==> config.mk <==
export PLATFORM = ihp-sg13g2
export DESIGN_NAME = alu_issue_ctrl_flat
export DESIGN_NICKNAME = d
export VERILOG_FILES = /design/src/rtl/alu_issue_ctrl_if.sv /design/src/rtl/alu_issue_ctrl.sv /design/src/flat_wrapper.sv
export SDC_FILE = /design/constraint.sdc
export NUM_CORES = 1
export LEC_CHECK = 0
export ABC_AREA = 1
export BUFFER_PORTS_ARGS = -buffer_cell sg13g2_buf_2
export CAP_MARGIN = 20
export CORE_ASPECT_RATIO = 1.2
export CORE_MARGIN = 20
export CORE_UTILIZATION = 45
export DETAILED_ROUTE_END_ITERATION = 16
export PLACE_DENSITY = 0.64
export SETUP_SLACK_MARGIN = 0.1
export SLEW_MARGIN = 10
export SYNTH_ARGS = -nofsm -noshare
export SYNTH_HDL_FRONTEND = slang
export SYNTH_SLANG_ARGS = --single-unit
==> constraint.sdc <==
create_clock -name clk -period 3.6 [get_ports clk]
set_input_delay 0.72 -clock clk [delete_from_list [all_inputs] [get_ports clk]]
set_output_delay 0.72 -clock clk [all_outputs]
set_load 0.01 [all_outputs]
==> src/rtl/alu_issue_ctrl_if.sv <==
// Bundles the instruction, ALU-drive, ALU-return, retire and debug signals of alu_issue_ctrl.
// The controller uses the slave modport; the instruction source/ALU side uses master.
interface alu_issue_ctrl_if;
   logic       instr_valid;
   logic       instr_ready;
   logic [3:0] instr_op;
   logic [1:0] instr_rd;
   logic [1:0] instr_rs1;
   logic [1:0] instr_rs2;
   logic [7:0] instr_imm;
   logic       instr_use_imm;

   logic [3:0] alu_opcode;
   logic [7:0] alu_a;
   logic [7:0] alu_b;
   logic [7:0] alu_result;
   logic       alu_carry;
   logic       alu_s;
   logic       alu_z;
   logic       alu_p;

   logic       done_valid;
   logic [7:0] done_result;
   logic       done_err;
   logic [3:0] flags;

   logic [1:0] dbg_addr;
   logic [7:0] dbg_data;

   modport slave (
      input  instr_valid, instr_op, instr_rd, instr_rs1, instr_rs2, instr_imm, instr_use_imm,
      input  alu_result, alu_carry, alu_s, alu_z, alu_p, dbg_addr,
      output instr_ready, alu_opcode, alu_a, alu_b,
      output done_valid, done_result, done_err, flags, dbg_data
   );

   modport master (
      output instr_valid, instr_op, instr_rd, instr_rs1, instr_rs2, instr_imm, instr_use_imm,
      output alu_result, alu_carry, alu_s, alu_z, alu_p, dbg_addr,
      input  instr_ready, alu_opcode, alu_a, alu_b,
      input  done_valid, done_result, done_err, flags, dbg_data
   );
endinterface

==> src/rtl/alu_issue_ctrl.sv <==
// Two-state issue controller for the 8-bit ALU: latches an instruction and its operands,
// drives the ALU for one cycle, then retires the result into the register file and flags.
module alu_issue_ctrl (
   input  logic           clk,
   input  logic           rst,
   alu_issue_ctrl_if.slave bus
);
   localparam int unsigned DATA_W = 8;
   localparam int unsigned NREG   = 4;

   typedef enum logic [0:0] {StIdle, StIssue} state_e;

   state_e            state_q;
   logic [3:0]        op_q;
   logic [1:0]        rd_q;
   logic [DATA_W-1:0] a_q;
   logic [DATA_W-1:0] b_q;
   logic [DATA_W-1:0] regs_q [NREG];
   logic [3:0]        flags_q;
   logic              done_valid_q;
   logic              done_err_q;
   logic [DATA_W-1:0] done_result_q;
   logic              issue_err;

   // Rejected: undefined opcodes and divide by zero.
   assign issue_err = (op_q > 4'd9) || ((op_q == 4'd3) && (b_q == '0));

   always_ff @(posedge clk or posedge rst) begin
      if (rst) begin
         state_q       <= StIdle;
         op_q          <= '0;
         rd_q          <= '0;
         a_q           <= '0;
         b_q           <= '0;
         regs_q        <= '{default: '0};
         flags_q       <= '0;
         done_valid_q  <= 1'b0;
         done_err_q    <= 1'b0;
         done_result_q <= '0;
      end else begin
         case (state_q)
            StIdle: begin
               done_valid_q <= 1'b0;
               if (bus.instr_valid) begin
                  op_q    <= bus.instr_op;
                  rd_q    <= bus.instr_rd;
                  a_q     <= regs_q[bus.instr_rs1];
                  b_q     <= bus.instr_use_imm ? bus.instr_imm : regs_q[bus.instr_rs2];
                  state_q <= StIssue;
               end
            end
            StIssue: begin
               done_valid_q <= 1'b1;
               state_q      <= StIdle;
               if (issue_err) begin
                  done_err_q    <= 1'b1;
                  done_result_q <= '0;
               end else begin
                  regs_q[rd_q]  <= bus.alu_result;
                  done_err_q    <= 1'b0;
                  done_result_q <= bus.alu_result;
                  flags_q[2:0]  <= {bus.alu_s, bus.alu_z, bus.alu_p};
                  // Carry is sticky across logic and shift ops.
                  if (op_q < 4'd4) begin
                     flags_q[3] <= bus.alu_carry;
                  end
               end
            end
            default: state_q <= StIdle;
         endcase
      end
   end

   assign bus.instr_ready = (state_q == StIdle);
   assign bus.alu_opcode  = op_q;
   assign bus.alu_a       = a_q;
   assign bus.alu_b       = b_q;
   assign bus.done_valid  = done_valid_q;
   assign bus.done_result = done_result_q;
   assign bus.done_err    = done_err_q;
   assign bus.flags       = flags_q;
   assign bus.dbg_data    = regs_q[bus.dbg_addr];
endmodule

==> src/flat_wrapper.sv <==
// flat-port wrapper written by rule: the top's interface ports become plain ports
module alu_issue_ctrl_flat 
  (clk, rst, bus_instr_valid, bus_instr_op, bus_instr_rd, bus_instr_rs1, bus_instr_rs2, bus_instr_imm, bus_instr_use_imm, bus_alu_result, bus_alu_carry, bus_alu_s, bus_alu_z, bus_alu_p, bus_dbg_addr, bus_instr_ready, bus_alu_opcode, bus_alu_a, bus_alu_b, bus_done_valid, bus_done_result, bus_done_err, bus_flags, bus_dbg_data);
  alu_issue_ctrl_if bus_i ();
  input  logic clk;
  input  logic rst;
  input wire logic [$bits(bus_i.instr_valid)-1:0] bus_instr_valid;
  input wire logic [$bits(bus_i.instr_op)-1:0] bus_instr_op;
  input wire logic [$bits(bus_i.instr_rd)-1:0] bus_instr_rd;
  input wire logic [$bits(bus_i.instr_rs1)-1:0] bus_instr_rs1;
  input wire logic [$bits(bus_i.instr_rs2)-1:0] bus_instr_rs2;
  input wire logic [$bits(bus_i.instr_imm)-1:0] bus_instr_imm;
  input wire logic [$bits(bus_i.instr_use_imm)-1:0] bus_instr_use_imm;
  input wire logic [$bits(bus_i.alu_result)-1:0] bus_alu_result;
  input wire logic [$bits(bus_i.alu_carry)-1:0] bus_alu_carry;
  input wire logic [$bits(bus_i.alu_s)-1:0] bus_alu_s;
  input wire logic [$bits(bus_i.alu_z)-1:0] bus_alu_z;
  input wire logic [$bits(bus_i.alu_p)-1:0] bus_alu_p;
  input wire logic [$bits(bus_i.dbg_addr)-1:0] bus_dbg_addr;
  output wire logic [$bits(bus_i.instr_ready)-1:0] bus_instr_ready;
  output wire logic [$bits(bus_i.alu_opcode)-1:0] bus_alu_opcode;
  output wire logic [$bits(bus_i.alu_a)-1:0] bus_alu_a;
  output wire logic [$bits(bus_i.alu_b)-1:0] bus_alu_b;
  output wire logic [$bits(bus_i.done_valid)-1:0] bus_done_valid;
  output wire logic [$bits(bus_i.done_result)-1:0] bus_done_result;
  output wire logic [$bits(bus_i.done_err)-1:0] bus_done_err;
  output wire logic [$bits(bus_i.flags)-1:0] bus_flags;
  output wire logic [$bits(bus_i.dbg_data)-1:0] bus_dbg_data;
  assign bus_i.instr_valid = bus_instr_valid;
  assign bus_i.instr_op = bus_instr_op;
  assign bus_i.instr_rd = bus_instr_rd;
  assign bus_i.instr_rs1 = bus_instr_rs1;
  assign bus_i.instr_rs2 = bus_instr_rs2;
  assign bus_i.instr_imm = bus_instr_imm;
  assign bus_i.instr_use_imm = bus_instr_use_imm;
  assign bus_i.alu_result = bus_alu_result;
  assign bus_i.alu_carry = bus_alu_carry;
  assign bus_i.alu_s = bus_alu_s;
  assign bus_i.alu_z = bus_alu_z;
  assign bus_i.alu_p = bus_alu_p;
  assign bus_i.dbg_addr = bus_dbg_addr;
  assign bus_instr_ready = bus_i.instr_ready;
  assign bus_alu_opcode = bus_i.alu_opcode;
  assign bus_alu_a = bus_i.alu_a;
  assign bus_alu_b = bus_i.alu_b;
  assign bus_done_valid = bus_i.done_valid;
  assign bus_done_result = bus_i.done_result;
  assign bus_done_err = bus_i.done_err;
  assign bus_flags = bus_i.flags;
  assign bus_dbg_data = bus_i.dbg_data;
  alu_issue_ctrl u_core (.clk(clk), .rst(rst), .bus(bus_i));
endmodule
## Word level (Yosys, flattened, before mapping)

Index checks and enable logic that the tools add are counted.

- Input port bits: 36
- Word-level logic and storage cells: 53
- Output and inout bits: 43
- Register bits after elaboration: 69

- $lt $le $gt $ge: 7
- Bitwise operators: 6
- Muxes and demuxes: 18
- Eq/ne operators: 1
- Reductions and logical operators: 7

Operators by type and width:

| operator | number |
|---|---|
| 8-bit two-way mux | 9 |
| 8-bit binary-select mux with 2-bit select | 3 |
| 32-bit bitwise mux | 1 |
| 8-bit demux with 2-bit select | 1 |
| 3-bit >= comparator (second input constant) | 4 |
| 2-bit NOT with 3-bit output | 4 |
| 8-bit logical NOT | 1 |
| 4-bit by 2-bit == test with 1-bit output (second input constant) | 1 |
| 4-bit greater-than comparator (second input constant) | 1 |
| 4-bit by 3-bit less-than comparator with 1-bit output (second input constant) | 1 |
| 1-bit one-hot mux with 2 select lines | 2 |
| 2-bit AND reduction | 2 |
| 3-bit by 1-bit less-than comparator with 1-bit output (second input constant) | 1 |
| 3-bit AND reduction | 1 |
| 1-bit logical AND | 2 |
| 1-bit two-way mux | 2 |
| 1-bit NOT | 2 |
| 1-bit logical OR | 1 |

## Longest topological paths before layout

- Word-level depth: 6
- Depth in mapped cells: 11
- Depth with buffers taken out: 9

## Least setup slack after synthesis

No wires, ideal clock.

- Path type: input to output
- Start: in bus_dbg_addr[0]
- End: out bus_dbg_data[5]
- Slack: 1596 ps
- Arrival time: 1284 ps
- Data required time: 2880 ps
- Buffers on the path: 2
- Stages on the path: 5
- Cell sequence: buf_1 inv_1 buf_1 nand2_1 a22oi_1

- Cells in the longest elaborated chain, start to end: 4

Ends and longest elaborated chain:

| element | line | source |
|---|---|---|
| start: declaration | flat_wrapper.sv:19 | `input wire logic [$bits(bus_i.dbg_addr)-1:0] bus_dbg_addr;` |
| 2-bit NOT with 3-bit output (not written as such) | alu_issue_ctrl.sv:82 | `assign bus.dbg_data = regs_q[bus.dbg_addr];` |
| 8-bit binary-select mux with 2-bit select | alu_issue_ctrl.sv:82 |  |
| 8-bit two-way mux (not written as such) (2 in a row) | alu_issue_ctrl.sv:82 |  |
| end: declaration | flat_wrapper.sv:28 | `output wire logic [$bits(bus_i.dbg_data)-1:0] bus_dbg_data;` |

Every way passes these cells. The select of a mux whose other input is x is not followed.

## Worst setup path after layout

- Start: in bus_dbg_addr[0]
- End: out bus_dbg_data[2]

Same word-level chain as after synthesis.

==> summary.md <==
With fillers left out, the area of the finished cells amounts to 7710 um2. On the critical path, the stage with the largest delay is an instance of sg13g2_buf_1. The clock tree skew after final layout was 0.00543 ns.

The highest-utilization routing layer at the global route stage was Metal2. In this run the tightest slew margin relative to its limit is 78.6%. The cell sitting at the root of the clock tree is a sg13g2_buf_4.

The tools report the worst hold slack after final layout as 0.251 ns. The number of buffer cells added on primary ports was 78. The detail-routed net length per standard cell was 27.5 um. The signal on the critical path passes through buf_2, inv_1, buf_1, buf_1, nand2_1, a22oi_1, buf_2. The checks that failed: fanout limit.

After the first detailed-routing iteration, the DRC count stood at 181. The run gives 0 as the residual DRC count. The most used flip-flop cell after synthesis is sg13g2_dfrbpq_1. Path type of the worst min-delay path: reg2reg. The total Metal4 wirelength after detailed routing was 882 um.

At the end of the flow the core is filled with cells to 55.1%. The post-route antenna net violation count is 0, and the maximum number of pins on one net before global-route repair is 17. In this run the worst path has a maximum fanout of 7.

The buffers inserted during post-CTS setup optimization is 0. The height of the die was 171 um; the total of warnings raised by yosys was 1. Synthesis produced a netlist with a net count of 467. The run gives 52.2% as the fraction of the yosys area taken by sequential cells.

TritonCTS built the clock tree. For the finished layout, the period the worst path requires is 2.17 ns. The run gives 1.45 ns as the signal arrival time at the worst endpoint.

For this run, the slowest stage of the critical path takes 0.16 ns. The run gives 12.2% as the Metal3 track utilization from global routing. For the pin with the worst max-slew slack, the measured transition is 0.536 ns. The maximum root-to-sink buffer count is 2. The number of max-cap violations is 0.

The synthesized instance count is 431. Summed over all layers, the global routing overflow is 0. For this design the static power due to leakage is 426 nW. Using the TritonRoute via totals, the vias-per-cell ratio works out to 6.21. The number of antenna diodes in the final layout is 0. The critical path in this run is classified as in2out.

In this run, synthesis produced a sequential element count of 69. The tools report the I/O pin count as 79. The detailed router put a total of 8040 um of wire on Metal2. The H-tree was split into 4 levels. Once the floorplan was initialized, standard cells occupied 46.3% of the core. The die covers 25,600 um2.

STA classifies the critical path startpoint as a primary input. TritonCTS created 17 clock buffers. The completed layout was analyzed and its total power is 2.59 mW.

The clock insertion delay at the later pin of the skew report came out at 0.34 ns. The number of different library cells used by synthesis comes to 21. The logs give 0 for the final-report hold violation count and 526 for the total instance count after detailed placement. Worst-case vdd ir drop: 8.21 mV. Dividing total power by cell area gives a power density of 336 nW/um2. The fraction of Metal4 tracks used by global routing came out at 0.547%. The post-detailed-placement half-perimeter wirelength came out at 12,300 um. The core region is 14,000 um2. Global routing used 22.2% of the available Metal2 tracks. The number of buffers and inverters on the critical path is 5.

STA classifies the critical path endpoint as a primary output. At the end of routability-driven placement, the weighted congestion stood at 0.507. The flow ran to the end, but the final reports show violations. Setup repair after global routing left no endpoint under its margin. For the count of clock tree sinks, the log shows 69. The final number of max-transition violations was 0; the endpoint required time on the critical path was 2.88 ns. The post-route clock period utilization is 60.3%. Setup violations remaining at the end of the flow were counted as 0. The post-CTS resize count was 0; the clock-pin slew of the registers on the worst-case setup and hold paths was 0.03 ns. The routed design has 15,200 um of wire. The tools report the total negative setup slack as 0 ns. The number of standard-cell rows in the floorplan is 34, and the proportion of layout cells with a drive suffix above 1 is 19.3%. The logs give 460 MHz for the achievable clock frequency and 1 for the max-fanout violation count. The worst path meets setup with 1.43 ns of slack. The cell class contributing the biggest share of worst-path delay was buffers and inverters. Number of tapcells: 0. The wire length of the first global-routing pass was 23,200 um; the number of antenna violations at the first check in global routing was 0.

Before antenna repair, the detailed router went through 4 iterations. The final route contains 3,438 vias. Relative to the synthesized area, the layout overhead comes to 19.1%. The number of global-route vias before repair was 3,449; the number of nets in the finished design was 581. The run gives 554 as the number of standard cells in the final layout excluding fillers. The placed instances occupy a cell area of 7260 um2.

The average cell area after synthesis came out at 15.0 um2. The Metal3 routed wirelength was 6310 um; the total routing usage reported by global routing was 8.42%. The floorplan die width is 150 um. Summing every instance area after synthesis gives 6480 um2. For the number of hold-repair buffers added at the cts stage, the log shows 0. Prior to clock tree synthesis, the placed netlist has a worst setup slack of 1.45 ns.

Counting the fill cells in the layout gives 837.
==> power by group <==
| group | switching (mW) | total, mW | internal (mW) |
|---|---|---|---|
| Combinational | 0.273 | 0.478 | 0.206 |
| Clock | 0.220 | 0.564 | 0.344 |
| Sequential | 0.176 | 1.55 | 1.37 |
==> logic make-up (layout without fill, tap and decap cells) <==
logic type / Yosys count / count (layout) / share of synthesized area, %
muxes: 6 / 6 / 1.68
and+or+nand+nor: 130 / 130 / 16.0
AOI/OAI and AO/OA: 150 / 150 / 22.0
DFF: 69 / 69 / 52.2
buffers and inverters: 76 / 199 / 8.12
==> worst register-to-register path, stage delays in order (launching register included) <==
cell and delay, ns:
sg13g2_dfrbpq_1 0.22, sg13g2_inv_1 0.14, sg13g2_nand2_1 0.13, sg13g2_buf_1 0.17, sg13g2_buf_1 0.18, sg13g2_buf_1 0.14, sg13g2_buf_1 0.17, sg13g2_a21oi_1 0.07
sg13g2_a21o_1 0.11
==> synthesized netlist by cell type, types with 2 or more instances <==
| master | count | area [um2] |
|---|---|---|
| sg13g2_nor2_1 | 16 | 116 |
| sg13g2_a21o_1 | 8 | 102 |
| sg13g2_a21oi_1 | 68 | 617 |
| sg13g2_buf_2 | 4 | 36.3 |
| sg13g2_a22oi_1 | 16 | 174 |
| sg13g2_dfrbpq_1 | 69 | 3380 |
| sg13g2_nor2_2 | 2 | 21.8 |
| sg13g2_inv_1 | 42 | 229 |
| sg13g2_mux2_1 | 6 | 109 |
| sg13g2_nand2_2 | 4 | 43.5 |
| sg13g2_inv_2 | 3 | 21.8 |
| sg13g2_nand2_1 | 88 | 639 |
| sg13g2_buf_1 | 23 | 167 |
| sg13g2_buf_8 | 2 | 47.2 |
| sg13g2_nand4_1 | 18 | 196 |
| sg13g2_o21ai_1 | 57 | 517 |
==> cell usage in the layout, fill, tap and decap left out, drive strengths merged, types with 6 or more instances in the layout <==
master,instances
inv,57
nor2,18
nand2,92
dfrbpq,69
buf,142
nand4,18
mux2,6
a22oi,16
o21ai,57
a21oi,69
a21o,8
==> flip-flops by register name, indices dropped and copies added, names as in the netlist <==
signal / cells
u_core.bus.done_err: 1
u_core.bus.flags: 4
u_core.regs_q: 32
u_core.rd_q: 2
u_core.bus.done_valid: 1
u_core.state_q: 1
u_core.bus.alu_a: 8
u_core.bus.alu_opcode: 4
u_core.bus.alu_b: 8
u_core.bus.done_result: 8
==> layout make-up <==
class                   instances  area [um2]  share of cell area (%)
flip-flops and latches         69        3380                    43.8
clock buffers                  17         392                    5.08
repair buffers                125        1050                    13.6
multi-input cells             286        2570                    33.3
inverters                      46         261                    3.39
clock inverters                11        59.9                   0.776
==> path summary, 6_finish.rpt <==
kind | startpoint | endpoint | slack, ns | cells past startpoint
max reg2reg | u_core.state_q$_DFF_PP0_ | u_core.bus.alu_a[3]$_DFFE_PP0P_ | 2.16 | 8
max in group asynchronous | rst | u_core.bus.alu_b[2]$_DFFE_PP0P_ | 2.12 | 5
min reg2reg | u_core.state_q$_DFF_PP0_ | u_core.bus.done_valid$_DFF_PP0_ | 0.25 | 0
max | bus_dbg_addr[0] | bus_dbg_data[2] | 1.43 | 7
min | u_core.state_q$_DFF_PP0_ | u_core.bus.done_valid$_DFF_PP0_ | 0.25 | 0
min in group asynchronous | rst | u_core.bus.flags[1]$_DFFE_PP0P_ | 0.71 | 2
==> per-layer routing <==
metal / part of all wire [%] / vias up
Metal1: - / 1753
Metal2: 53 / 1571
Metal3: 41 / 114
Metal4: 5.8 / 0
Metal5: 0 / -
Power figures use the tool's default switching activity.
